$ cat src/rtl/spi_pixel_frame_ctrl_pkg.sv
// Shared types and constants for the SPI pixel frame controller.
// Optional build macro: FRAME_CHECKSUM_EN (trailing XOR checksum byte per frame).
package pix_ctrl_pkg;

    typedef enum logic [2:0] {
        ST_IDLE,
        ST_CMD,
        ST_COLLECT,
        ST_WAIT_TX,
        ST_START
    } state_t;

    localparam logic [7:0] CMD_PIXEL_WRITE = 8'h01;

    typedef logic [23:0] pixel_t;

    // Pixel word is {G,R,B}; G and R arrive first and sit in the shift register.
    function automatic pixel_t pack_pixel(input logic [15:0] gr, input logic [7:0] b);
        return {gr, b};
    endfunction

endpackage

$ cat src/rtl/spi_pixel_frame_ctrl_if.sv
// Byte-in / pixel-RAM-out / shifter handshake bundle of the frame controller.
// Optional build macro: FRAME_CHECKSUM_EN (no effect on this bundle).
interface spi_pixel_frame_ctrl_if #(
    parameter int ADDR_W = 6
);
    import pix_ctrl_pkg::*;

    logic              frame_active;
    logic [7:0]        rx_data;
    logic              rx_ready;
    logic              tx_busy;
    logic              wr_en;
    logic [ADDR_W-1:0] wr_addr;
    pixel_t            wr_data;
    logic              tx_start;
    logic [ADDR_W:0]   pix_count;
    logic              frame_err;

    modport slave (
        input  frame_active, rx_data, rx_ready, tx_busy,
        output wr_en, wr_addr, wr_data, tx_start, pix_count, frame_err
    );

    modport master (
        output frame_active, rx_data, rx_ready, tx_busy,
        input  wr_en, wr_addr, wr_data, tx_start, pix_count, frame_err
    );

endinterface

$ cat src/rtl/spi_pixel_frame_ctrl_asm.sv
// pix_assembler: packs data bytes into {G,R,B} pixels, issues RAM writes, judges frame end.
// Optional build macro: FRAME_CHECKSUM_EN (adds the XOR accumulator and checksum test).
module pix_assembler
    import pix_ctrl_pkg::*;
#(
    parameter int NUM_PIXELS = 64,
    parameter int ADDR_W     = 6
) (
    input  logic              clk,
    input  logic              rst_n,
    input  logic              i_start,
    input  logic              i_byte_vld,
    input  logic [7:0]        i_byte,
    output logic              o_wr_en,
    output logic [ADDR_W-1:0] o_wr_addr,
    output pixel_t            o_wr_data,
    output logic [ADDR_W:0]   o_nxt_pix_cnt,
    output logic              o_end_commit,
    output logic              o_end_err
);

    localparam logic [ADDR_W:0] FULL_IDX = NUM_PIXELS[ADDR_W:0];

    logic [1:0]        r_byte_cnt, w_byte_cnt;
    logic [15:0]       r_shift, w_shift;
    logic [ADDR_W:0]   r_pix_idx, w_pix_idx;
    logic              r_ovf, w_ovf;
    logic              r_wr_en, w_wr_en;
    logic [ADDR_W-1:0] r_wr_addr, w_wr_addr;
    pixel_t            r_wr_data, w_wr_data;
    logic              w_full;
    logic [7:0]        r_xor, w_xor;

    assign w_full = (r_pix_idx == FULL_IDX);

    // Once full, triples are still counted so a trailing checksum byte lands as a lone leftover.
    always_comb begin
        w_byte_cnt = r_byte_cnt;
        w_shift    = r_shift;
        w_pix_idx  = r_pix_idx;
        w_ovf      = r_ovf;
        w_wr_en    = 1'b0;
        w_wr_addr  = r_wr_addr;
        w_wr_data  = r_wr_data;
        w_xor      = r_xor;
        if (i_start) begin
            w_byte_cnt = '0;
            w_shift    = '0;
            w_pix_idx  = '0;
            w_ovf      = 1'b0;
            w_xor      = i_byte;
        end else if (i_byte_vld) begin
            w_xor   = r_xor ^ i_byte;
            w_shift = {r_shift[7:0], i_byte};
            if (r_byte_cnt == 2'd2) begin
                w_byte_cnt = '0;
                if (w_full) begin
                    w_ovf = 1'b1;
                end else begin
                    w_wr_en   = 1'b1;
                    w_wr_addr = r_pix_idx[ADDR_W-1:0];
                    w_wr_data = pack_pixel(r_shift, i_byte);
                    w_pix_idx = r_pix_idx + (ADDR_W+1)'(1);
                end
            end else begin
                w_byte_cnt = r_byte_cnt + 2'd1;
            end
        end
    end

    // Frame-end verdict uses next-cycle values so a byte arriving with the falling edge counts.
    always_comb begin
        o_nxt_pix_cnt = w_pix_idx;
`ifdef FRAME_CHECKSUM_EN
        o_end_commit = (w_byte_cnt == 2'd1) && (w_xor == '0) && (w_pix_idx != '0);
        o_end_err    = w_ovf || (w_byte_cnt != 2'd1) || (w_xor != '0);
`else
        o_end_commit = (w_pix_idx != '0);
        o_end_err    = w_ovf || (w_byte_cnt != 2'd0) || (w_xor != w_xor);
`endif
    end

    always_ff @(posedge clk or negedge rst_n) begin
        if (!rst_n) begin
            r_byte_cnt <= '0;
            r_shift    <= '0;
            r_pix_idx  <= '0;
            r_ovf      <= 1'b0;
            r_wr_en    <= 1'b0;
            r_wr_addr  <= '0;
            r_wr_data  <= '0;
            r_xor      <= '0;
        end else begin
            r_byte_cnt <= w_byte_cnt;
            r_shift    <= w_shift;
            r_pix_idx  <= w_pix_idx;
            r_ovf      <= w_ovf;
            r_wr_en    <= w_wr_en;
            r_wr_addr  <= w_wr_addr;
            r_wr_data  <= w_wr_data;
            r_xor      <= w_xor;
        end
    end

    assign o_wr_en   = r_wr_en;
    assign o_wr_addr = r_wr_addr;
    assign o_wr_data = r_wr_data;

endmodule

$ cat src/rtl/spi_pixel_frame_ctrl.sv
// SPI pixel frame controller: frame FSM, command check, commit and NeoPixel start handshake.
// Optional build macro: FRAME_CHECKSUM_EN (frame must end with an XOR checksum byte).
module spi_pixel_frame_ctrl
    import pix_ctrl_pkg::*;
#(
    parameter int NUM_PIXELS = 64,
    parameter int ADDR_W     = 6
) (
    input  logic                  clk,
    input  logic                  rst_n,
    spi_pixel_frame_ctrl_if.slave bus
);

`ifdef FRAME_CHECKSUM_EN
    localparam bit CKSUM_EN = 1'b1;
`else
    localparam bit CKSUM_EN = 1'b0;
`endif

    state_t          r_state, w_state_nxt;
    logic            r_fa_d;
    logic            r_frame_err;
    logic [ADDR_W:0] r_pix_count;

    logic            w_rise, w_fall, w_cmd_ok;
    logic            w_asm_start, w_asm_vld, w_pix_load, w_err_set, w_tx_start;
    logic [ADDR_W:0] w_nxt_pix_cnt;
    logic            w_end_commit, w_end_err;

    assign w_rise   = bus.frame_active && !r_fa_d;
    assign w_fall   = !bus.frame_active && r_fa_d;
    assign w_cmd_ok = (bus.rx_data == CMD_PIXEL_WRITE);

    always_ff @(posedge clk or negedge rst_n) begin
        if (!rst_n) r_state <= ST_IDLE;
        else        r_state <= w_state_nxt;
    end

    always_comb begin
        w_state_nxt = r_state;
        case (r_state)
            ST_IDLE:    if (w_rise) w_state_nxt = ST_CMD;
            ST_CMD: begin
                if (bus.rx_ready) w_state_nxt = (w_cmd_ok && !w_fall) ? ST_COLLECT : ST_IDLE;
                else if (w_fall)  w_state_nxt = ST_IDLE;
            end
            ST_COLLECT: if (w_fall) w_state_nxt = w_end_commit ? ST_WAIT_TX : ST_IDLE;
            ST_WAIT_TX: if (!bus.tx_busy) w_state_nxt = ST_START;
            ST_START:   w_state_nxt = ST_IDLE;
            default:    w_state_nxt = ST_IDLE;
        endcase
    end

    // A rejected command drops straight to IDLE; its remaining bytes are ignored until a new rising edge.
    always_comb begin
        w_tx_start  = (r_state == ST_START);
        w_asm_start = (r_state == ST_CMD) && bus.rx_ready && w_cmd_ok;
        w_asm_vld   = (r_state == ST_COLLECT) && bus.rx_ready;
        w_pix_load  = (r_state == ST_COLLECT) && w_fall && w_end_commit;
        w_err_set   = 1'b0;
        case (r_state)
            ST_CMD:     w_err_set = bus.rx_ready && (!w_cmd_ok || (w_fall && CKSUM_EN));
            ST_COLLECT: w_err_set = w_fall && w_end_err;
            ST_WAIT_TX,
            ST_START:   w_err_set = w_rise;
            default:    w_err_set = 1'b0;
        endcase
    end

    // Edge history resets high so a frame already in progress at reset release is not picked up.
    always_ff @(posedge clk or negedge rst_n) begin
        if (!rst_n) begin
            r_fa_d      <= 1'b1;
            r_frame_err <= 1'b0;
            r_pix_count <= '0;
        end else begin
            r_fa_d      <= bus.frame_active;
            r_frame_err <= w_err_set;
            if (w_pix_load) r_pix_count <= w_nxt_pix_cnt;
        end
    end

    pix_assembler #(
        .NUM_PIXELS (NUM_PIXELS),
        .ADDR_W     (ADDR_W)
    ) u_asm (
        .clk           (clk),
        .rst_n         (rst_n),
        .i_start       (w_asm_start),
        .i_byte_vld    (w_asm_vld),
        .i_byte        (bus.rx_data),
        .o_wr_en       (bus.wr_en),
        .o_wr_addr     (bus.wr_addr),
        .o_wr_data     (bus.wr_data),
        .o_nxt_pix_cnt (w_nxt_pix_cnt),
        .o_end_commit  (w_end_commit),
        .o_end_err     (w_end_err)
    );

    assign bus.tx_start  = w_tx_start;
    assign bus.pix_count = r_pix_count;
    assign bus.frame_err = r_frame_err;

endmodule

$ cat src/flat_wrapper.sv
// flat-port wrapper written by rule: the top's interface ports become plain ports
module spi_pixel_frame_ctrl_flat import pix_ctrl_pkg::*;
#(
    parameter int NUM_PIXELS = 64,
    parameter int ADDR_W     = 6
)
  (clk, rst_n, bus_frame_active, bus_rx_data, bus_rx_ready, bus_tx_busy, bus_wr_en, bus_wr_addr, bus_wr_data, bus_tx_start, bus_pix_count, bus_frame_err);
  spi_pixel_frame_ctrl_if #(.ADDR_W(ADDR_W)) bus_i ();
  input  logic clk;
  input  logic rst_n;
  input wire logic [$bits(bus_i.frame_active)-1:0] bus_frame_active;
  input wire logic [$bits(bus_i.rx_data)-1:0] bus_rx_data;
  input wire logic [$bits(bus_i.rx_ready)-1:0] bus_rx_ready;
  input wire logic [$bits(bus_i.tx_busy)-1:0] bus_tx_busy;
  output wire logic [$bits(bus_i.wr_en)-1:0] bus_wr_en;
  output wire logic [$bits(bus_i.wr_addr)-1:0] bus_wr_addr;
  output wire logic [$bits(bus_i.wr_data)-1:0] bus_wr_data;
  output wire logic [$bits(bus_i.tx_start)-1:0] bus_tx_start;
  output wire logic [$bits(bus_i.pix_count)-1:0] bus_pix_count;
  output wire logic [$bits(bus_i.frame_err)-1:0] bus_frame_err;
  assign bus_i.frame_active = bus_frame_active;
  assign bus_i.rx_data = bus_rx_data;
  assign bus_i.rx_ready = bus_rx_ready;
  assign bus_i.tx_busy = bus_tx_busy;
  assign bus_wr_en = bus_i.wr_en;
  assign bus_wr_addr = bus_i.wr_addr;
  assign bus_wr_data = bus_i.wr_data;
  assign bus_tx_start = bus_i.tx_start;
  assign bus_pix_count = bus_i.pix_count;
  assign bus_frame_err = bus_i.frame_err;
  spi_pixel_frame_ctrl #(.NUM_PIXELS(NUM_PIXELS), .ADDR_W(ADDR_W)) u_core (.clk(clk), .rst_n(rst_n), .bus(bus_i));
endmodule
$ cat config.mk
export PLATFORM = ihp-sg13g2
export DESIGN_NAME = spi_pixel_frame_ctrl_flat
export DESIGN_NICKNAME = d
export VERILOG_FILES = /design/src/rtl/spi_pixel_frame_ctrl_pkg.sv /design/src/rtl/spi_pixel_frame_ctrl_if.sv /design/src/rtl/spi_pixel_frame_ctrl_asm.sv /design/src/rtl/spi_pixel_frame_ctrl.sv /design/src/flat_wrapper.sv
export SDC_FILE = /design/constraint.sdc
export NUM_CORES = 1
export LEC_CHECK = 0
export BUFFER_PORTS_ARGS = -buffer_cell sg13g2_buf_1
export CORE_ASPECT_RATIO = 0.7
export CORE_UTILIZATION = 35
export CTS_CLUSTER_DIAMETER = 60
export DETAILED_ROUTE_END_ITERATION = 8
export HOLD_SLACK_MARGIN = 0.1
export PLACE_DENSITY = 0.61
export SLEW_MARGIN = 0
export SYNTH_ARGS = -nofsm -noshare
export SYNTH_HDL_FRONTEND = slang
export SYNTH_SLANG_ARGS = --single-unit
$ cat constraint.sdc
create_clock -name clk -period 1.6 [get_ports clk]
set_input_delay 0.16 -clock clk [delete_from_list [all_inputs] [get_ports clk]]
set_output_delay 0.16 -clock clk [all_outputs]
set_load 0.03 [all_outputs]
==> summary.txt, run 1 <==
Pwr
  • Tot Pwr: 0.00470 W
  • NetSw: 0.000728 W
  • Switching share of power: 15.5%
  • Leakage: 562 nW
  • Power Dens Cells: 687 nW/um2
  • Clk pwr share: 45.3%
  • Int Power: 0.00397 W
  • Peak supply drop: 11.2 mV
  • Logic pwr share: 3.1%
  • Sequential share of power: 51.6%

Placed design
  • Placed cell count: 322
  • Dpl hpwl: 7530 um
  • Routability cong.: 0.503
  • Port bufs: 52
  • Pre-CTS setup slack: 0.213 ns

Clock network
  • Clock buffer depth: 2
  • CTS Buf Count: 17
  • Clk sink count: 69
  • Post_cts resized: 0
  • CTS tree: built
  • Clock Latency Late Sink: 0.29 ns
  • Worst-path clk slew: 0.03 ns
  • H-tree levels: 4
  • Clock Tree Root: buf_8

Cells and area
  • Final Non-Filler Cells: 358
  • Most frequent cells in the layout: 75 x buf_1, 69 x dfrbpq_1, 40 x mux2_1, 24 x nand2_1, 21 x inv_1
  • Nets@finish: 362
  • Filler cell count: 903
  • Most common cell after layout, fill and taps aside: buf_1
  • Area grow syn2layout: 25.6%
  • Diode count: 0
  • Share of layout cells above drive strength 1: 7.82%

Outcome
  • Violated checks: fanout limit
  • Status: complete, but fails checks

Drt
  • DR WL Metal4: 24 um
  • DRC: 0
  • Vias: 2,068
  • Metal3 wire len: 4980 um
  • Vias per inst: 5.78
  • First DRT Iteration DRCs: 111
  • 1st-pass router iterations: 4
  • Average wire per standard cell: 27.0 um
  • Total Wirelength: 9660 um
  • Post-route ant nets: 0
  • Wl on Metal2: 4660 um

Synthesis
  • Yosys cell types: 33
  • Top cells by area, synth: dfrbpq_1 62%, mux2_1 13%, nand2_1 3.2%, a21oi_1 3.2%, nor2_1 2.1%
  • Synth Flop Type: dfrbpq_1
  • Syn_area_per_cell: 21.5 um2
  • Cells after Synth: 254
  • Synth top area share: 62.0%
  • Post-Synthesis Cell Area: 5450 um2
  • Seq/Total Area, Yosys: 62.0%
  • Post-synthesis register bit count: 69
  • Yosys Warn Count: 1
  • Most area-hungry cell type in the Yosys netlist: dfrbpq_1
  • Mapped Nets: 267

Floorplan
  • Initial core utilization: 35.9%
  • N_taps: 0
  • Die H: 139 um
  • Die area: 25,700 um2
  • # rows: 27
  • Die width: 184 um
  • IO Pins: 53
  • Core outline area: 15,200 um2

Timing
  • Final setup viols: 0
  • Final hold violation count: 0
  • Total Neg Setup Slack: 0 ns
  • Relative slew slack: 89.1%
  • Fin. max-slew vios: 0
  • Max-fanout violation count: 1
  • Skew final: 0.00710 ns
  • Setup ws final: 0.148 ns
  • Final period util: 90.7%
  • Slew @ Worst Pin: 0.274 ns
  • Fin Hold WS: 0.115 ns
  • Tmin final: 1.45 ns
  • RSZ-0062 raised after global routing: no
  • F_max: 689 MHz

Hold path
  • HP Class: in2reg
  • Worst hold path startpoint: bus_rx_data[2]

Setup path
  • CP cell instances: dlygate4sd3_1 -> buf_1 -> or4_1 -> nor4_2 -> and2_1 -> nand2b_1 -> mux2_1
  • Slowest-stage cell, CP: dlygate4sd3_1
  • Flop-to-flop setup slack: 0.23 ns
  • Critical path arrival: 1.62 ns
  • Worst Setup Path Type: in2reg
  • Worst R2R Start: u_core.r_state[0]$_DFFE_PN0P_
  • Worst setup endpoint: u_core.u_asm.r_shift[2]$_DFFE_PN0P_
  • Worst setup startpoint: bus_rx_data[7]
  • Worst EP required: 1.77 ns
  • Crit Path Max Fanout: 7
  • Register-to-Register Path Depth: 6
  • Critical Path End Type: flop
  • CP Launch Type: input pin
  • Reg2reg end: u_core.bus.pix_count[5]$_DFFE_PN0P_
  • CP max stage delay: 0.36 ns

Global route
  • Grt ovf: 0
  • GRT Resource Usage Total: 5.38%
  • Largest net degree at the start of global routing: 17
  • First-pass GRT wire length: 15,100 um
  • Vias in the first global route: 2,266
  • Initial antenna violation count: 0

Run
  • MaxCap Viol Count: 0
==> power by group through the flow <==
stage	clock network, W	logic (W)	registers, W
5_1_grt	0.00224	0.000159	0.00243
6_report	0.00213	0.000144	0.00243
4_1_cts	0.00216	0.000145	0.00243
3_3_place_gp	0	0.000129	0.00245
2_1_floorplan	0	0.0000754	0.00244
3_5_place_dp	0	0.000131	0.00245
==> worst min-delay path by stage <==
stage / to / slack, ns / cells past startpoint
global route: u_core.u_asm.o_wr_data[2]$_DFFE_PN0P_ / 0.11 / 2
finish: u_core.u_asm.o_wr_data[2]$_DFFE_PN0P_ / 0.12 / 2
floorplan: u_core.r_state[2]$_DFFE_PN0P_ / 0.22 / 1
CTS: u_core.u_asm.o_wr_data[2]$_DFFE_PN0P_ / 0.11 / 2
global placement: u_core.u_asm.o_wr_addr[5]$_DFFE_PN0P_ / 0.28 / 2
detailed placement: u_core.u_asm.r_shift[12]$_DFFE_PN0P_ / 0.29 / 2
==> timing repair <==
| action | 4_1_cts | 5_1_grt |
|---|---|---|
| hold buffers | 8 | 0 |
| setup buffers | 0 | 0 |
| endpoints found under the hold margin | 12 | 0 |
==> per-layer routing <==
layer | vias to the layer above | global-route usage (%) | part of all wire (%)
Metal1 | 1136 | - | -
Metal2 | 921 | 12.1 | 48
Metal4 | 0 | 0 | 0.25
Metal3 | 11 | 9.65 | 52
Metal5 | - | 0 | 0
==> layout make-up <==
type / instances / area (um2) / share of cell area [%]
Timing Repair Buffer: 88 / 720 / 10.5
Clock inverter: 11 / 59.9 / 0.875
Clock buffer: 17 / 749 / 10.9
Inverter: 10 / 54.4 / 0.795
Sequential cell: 69 / 3380 / 49.4
Multi-Input combinational cell: 163 / 1880 / 27.5
==> flip-flops by register name, summed over array words and instances, names as in the netlist, 2 cells and up <==
name                     flops
u_core.u_asm.o_wr_data      24
u_core.u_asm.r_shift        16
u_core.bus.pix_count         7
u_core.u_asm.r_pix_idx       7
u_core.u_asm.o_wr_addr       6
u_core.r_state               3
u_core.u_asm.r_byte_cnt      2
==> cells in the mapped netlist (3+ instances only) <==
| library cell | count |
|---|---|
| a21oi_1 | 19 |
| a22oi_1 | 3 |
| buf_1 | 5 |
| buf_4 | 4 |
| dfrbpq_1 | 69 |
| inv_1 | 10 |
| mux2_1 | 40 |
| nand2_1 | 24 |
| nand2b_1 | 7 |
| nand3_1 | 9 |
| nand4_1 | 4 |
| nor2_1 | 16 |
| nor3_1 | 4 |
| nor4_1 | 5 |
| o21ai_1 | 7 |
| or2_1 | 3 |
| xnor2_1 | 3 |
==> critical path, delay by kind of cell <==
family                 cells  cell delay (ns)
AND/OR/NAND/NOR            4             0.80
buffers and inverters      2             0.45
multiplexers               1             0.21
==> kinds of logic after synthesis <==
| kind of cell | synth area share [%] |
|---|---|
| compound gates | 5.19 |
| xor+xnor | 1.06 |
| buf+inv | 3.49 |
| flops | 62.0 |
| mux | 13.3 |
| simple gates | 14.9 |
==> per-stage QoR <==
step | cell area [um2] | utilization, %
2_1_floorplan | 5450 | -
3_3_place_gp | 5910 | 38.9
3_5_place_dp | 5910 | 38.9
4_1_cts | 6850 | 45.1
5_1_grt | 6850 | 45.1
6_report | 6850 | 45.1
Note: power is estimated with default switching activity, not from simulation.
==> run 2: changes to the inputs <==
--- a/config.mk
+++ b/config.mk
@@ -7,12 +7,13 @@
 export LEC_CHECK = 0
 export BUFFER_PORTS_ARGS = -buffer_cell sg13g2_buf_1
 export CORE_ASPECT_RATIO = 0.7
-export CORE_UTILIZATION = 35
+export CORE_UTILIZATION = 56
 export CTS_CLUSTER_DIAMETER = 60
 export DETAILED_ROUTE_END_ITERATION = 8
 export HOLD_SLACK_MARGIN = 0.1
-export PLACE_DENSITY = 0.61
+export PLACE_DENSITY = 0.88
 export SLEW_MARGIN = 0
 export SYNTH_ARGS = -nofsm -noshare
 export SYNTH_HDL_FRONTEND = slang
+export SYNTH_HIERARCHICAL = 1
 export SYNTH_SLANG_ARGS = --single-unit
==> run 2 against run 1 <==
Effect of this change:
- the flow still finishes with violations (fanout limit)
- clock-buffer cell count is the same
- critical endpoint is now u_core/u_asm/o_wr_data[1]$_DFFE_PN0P_
- sequential power shrank 2%
- power shrank 20%
- largest cell class unchanged
- sequential share of layout area grew 1.9 points
- highest routed layer unchanged
- clock power shrank 42%
- synthesized cell count grew 0.79%
- core utilization grew 25 points
- via count grew 4.7%
- register-to-register slack lost 0.11 ns
==> summary.txt, run 2 <==
Outcome
  • Status: complete, but fails checks (unchanged)
  • Violated checks: fanout limit (unchanged)

Floorplan
  • N_taps: 0 (unchanged)
  • Die area: 18,200 um2 (was 25,700 um2)
  • Initial core utilization: 58.9% (was 35.9%)
  • Die H: 118 um (was 139 um)
  • IO Pins: 53 (unchanged)
  • Die width: 154 um (was 184 um)
  • # rows: 21 (was 27)
  • Core outline area: 9410 um2 (was 15,200 um2)

Global route
  • First-pass GRT wire length: 14,700 um (was 15,100 um)
  • Grt ovf: 0 (unchanged)
  • GRT Resource Usage Total: 7.14% (was 5.38%)
  • Largest net degree at the start of global routing: 17 (unchanged)
  • Initial antenna violation count: 0 (unchanged)
  • Vias in the first global route: 2,356 (was 2,266)

Run
  • MaxCap Viol Count: 0 (unchanged)

Clock network
  • H-tree levels: 4 (unchanged)
  • Worst-path clk slew: 0.03 ns (about the same)
  • Clock buffer depth: 2 (unchanged)
  • Clk sink count: 69 (unchanged)
  • CTS Buf Count: 17 (unchanged)
  • Clock Latency Late Sink: 0.33 ns (was 0.29 ns)
  • CTS tree: built (unchanged)
  • Clock Tree Root: buf_4 (was buf_8)

Setup path
  • CP cell instances: dlygate4sd3_1 -> buf_1 -> nor4_2 -> nand4_1 -> nor2_1 -> or3_2 -> buf_4 -> mux2_1 (was dlygate4sd3_1 -> buf_1 -> or4_1 -> nor4_2 -> and2_1 -> nand2b_1 -> mux2_1)
  • Critical Path End Type: flop (unchanged)
  • Worst Setup Path Type: in2reg (unchanged)
  • Worst path top cell family by delay: simple AND/OR/NAND/NOR gates (unchanged)
  • Worst EP required: 1.81 ns (was 1.77 ns)
  • Slowest-stage cell, CP: dlygate4sd3_1 (unchanged)
  • Worst path buffer plus inverter count: 3 (was 2)
  • Crit Path Max Fanout: 8 (was 7)
  • CP max stage delay: 0.37 ns (was 0.36 ns)
  • Critical path arrival: 1.69 ns (was 1.62 ns)
  • CP Launch Type: input pin (unchanged)

Timing
  • Fin Hold WS: 0.145 ns (was 0.115 ns)
  • F_max: 676 MHz (was 689 MHz)
  • Final hold violation count: 0 (unchanged)
  • Max-fanout violation count: 1 (unchanged)
  • Relative slew slack: 90.3% (was 89.1%)
  • Final period util: 92.4% (was 90.7%)
  • Fin. max-slew vios: 0 (unchanged)
  • Slew @ Worst Pin: 0.244 ns (was 0.274 ns)
  • Tmin final: 1.48 ns (was 1.45 ns)
  • Skew final: 0.00484 ns (was 0.00710 ns)
  • Final setup viols: 0 (unchanged)
  • Total Neg Setup Slack: 0 ns (unchanged)

Cells and area
  • Max FFs per register: 24 (unchanged)
  • Most frequent cells in the layout: 76 x buf_1, 69 x dfrbpq_1, 37 x mux2_1 (was 75 x buf_1, 69 x dfrbpq_1, 40 x mux2_1, 24 x nand2_1, 21 x inv_1)
  • Nets@finish: 370 (was 362)
  • Most common cell after layout, fill and taps aside: buf_1 (unchanged)
  • Diode count: 0 (unchanged)
  • Area grow syn2layout: 18.9% (was 25.6%)
  • Share of layout cells above drive strength 1: 9.02% (was 7.82%)

Synthesis
  • Yosys cell types: 28 (was 33)
  • Syn_area_per_cell: 21.7 um2 (was 21.5 um2)
  • Mapped Nets: 269 (was 267)
  • Yosys Warn Count: 5 (was 1)
  • Post-synthesis register bit count: 69 (unchanged)
  • Synth top area share: 61.0% (was 62.0%)
  • Most common cell in the synthesized netlist: dfrbpq_1 (unchanged)
  • Synth Flop Type: dfrbpq_1 (unchanged)
  • Seq/Total Area, Yosys: 61.0% (was 62.0%)
  • Synth cell count leaders: 69 x dfrbpq_1, 37 x mux2_1, 21 x a21oi_1, 21 x nand2_1, 19 x nand2b_1 (was 69 x dfrbpq_1, 40 x mux2_1, 24 x nand2_1)
  • Cells after Synth: 256 (was 254)
  • Post-Synthesis Cell Area: 5540 um2 (was 5450 um2)
  • Most area-hungry cell type in the Yosys netlist: dfrbpq_1 (unchanged)
  • Top cells by area, synth: dfrbpq_1 61%, mux2_1 12%, a21oi_1 3.4%, nand2b_1 3.1%, nand2_1 2.7% (was dfrbpq_1 62%, mux2_1 13%, nand2_1 3.2%, a21oi_1 3.2%, nor2_1 2.1%)

Drt
  • Vias per inst: 5.92 (was 5.78)
  • Total Wirelength: 9010 um (was 9660 um)
  • Post-route ant nets: 0 (unchanged)
  • Vias: 2,166 (was 2,068)
  • Average wire per standard cell: 24.6 um (was 27.0 um)
  • DRC: 0 (unchanged)
  • First DRT Iteration DRCs: 110 (was 111)
  • 1st-pass router iterations: 4 (unchanged)

Placed design
  • Dpl hpwl: 6530 um (was 7530 um)
  • Routability cong.: 0.507 (was 0.503)
  • Port bufs: 52 (unchanged)

Hold path
  • HP Class: in2async (was in2reg)

Pwr
  • Leakage: 223 nW (was 562 nW)
  • Power Dens Cells: 572 nW/um2 (was 687 nW/um2)
  • Peak supply drop: 14.7 mV (was 11.2 mV)
[run 2: changes by cell type after synthesis, sizes merged, moves of 4 or more]
cell / change
or2: -4
o21ai: -4
nand2: -5
nand2b: +11
and2: +4
[run 2: layout make-up]
type                    instances  area [um2]
clock inverters                11        59.9
repair buffers                 95         818
clock buffers                  17         392
multi-input cells             164        1890
flip-flops and latches         69        3380
inverters                      10        54.4
fillers                       402        2820
[run 2: final timing paths]
| kind | slack, ns | to | from | depth (start not counted) |
|---|---|---|---|---|
| worst min register to register | 0.30 | u_core/u_asm/r_ovf$_DFF_PN0_ | u_core/u_asm/r_ovf$_DFF_PN0_ | 2 |
| min in group clk | 0.25 | u_core/bus.frame_err$_DFF_PN0_ | bus_rx_ready | 5 |
| worst max-delay path | 0.12 | u_core/u_asm/o_wr_data[1]$_DFFE_PN0P_ | bus_rx_data[5] | 8 |
| worst max register to register | 0.12 | u_core/bus.pix_count[0]$_DFFE_PN0P_ | u_core/r_state[0]$_DFFE_PN0P_ | 10 |
| worst min-delay path | 0.15 | u_core/bus.pix_count[6]$_DFFE_PN0P_ | rst_n | 1 |
| max in group asynchronous | 0.97 | u_core/u_asm/r_shift[0]$_DFFE_PN0P_ | rst_n | 3 |
[run 2: kinds of logic (layout without fill, tap and decap cells)]
family | count (synthesis) | in the layout | share of synthesized area, %
buf+inv | 23 | 133 | 5.17
flops | 69 | 69 | 61.0
simple gates | 94 | 94 | 15.4
mux | 38 | 38 | 12.5
compound gates | 25 | 25 | 4.12
xor+xnor | 7 | 7 | 1.83
[run 2: report_power, final]
group	internal (W)	switching (W)	total [W]
Combinational	0.0000643	0.0000828	0.000147
Sequential	0.00236	0.0000179	0.00238
Clock	0.000773	0.000472	0.00124
[run 2: metal layers]
metal | track usage [%] | routed length, um | up-vias
Metal1 | - | - | 1132
Metal2 | 17.0 | 4660 | 981
Metal3 | 11.9 | 4130 | 53
Metal4 | 0.254 | 217 | 0
Metal5 | 0 | 0 | -
[run 2: metrics by stage]
step | utilization, % | cell area (um2) | instances | power, W | worst slack (ns)
floorplan | - | 5540 | 256 | 0.00247 | 0.173
global placement | 63.2 | 5950 | 327 | 0.00253 | 0.0346
detailed placement | 63.2 | 5950 | 327 | 0.00253 | -0.00213
CTS | 69.9 | 6580 | 366 | 0.00379 | 0.0432
global route | 70.1 | 6600 | 366 | 0.00388 | -0.0131
finish | 70.1 | 6600 | 366 | 0.00377 | 0.121
[run 2: timing repair]
item,CTS,global route
setup endpoints to repair,7,44
pin swaps,1,0
hold buffers,10,0
endpoints found under the hold margin,18,0
setup buffers,1,0
resized for setup,0,5
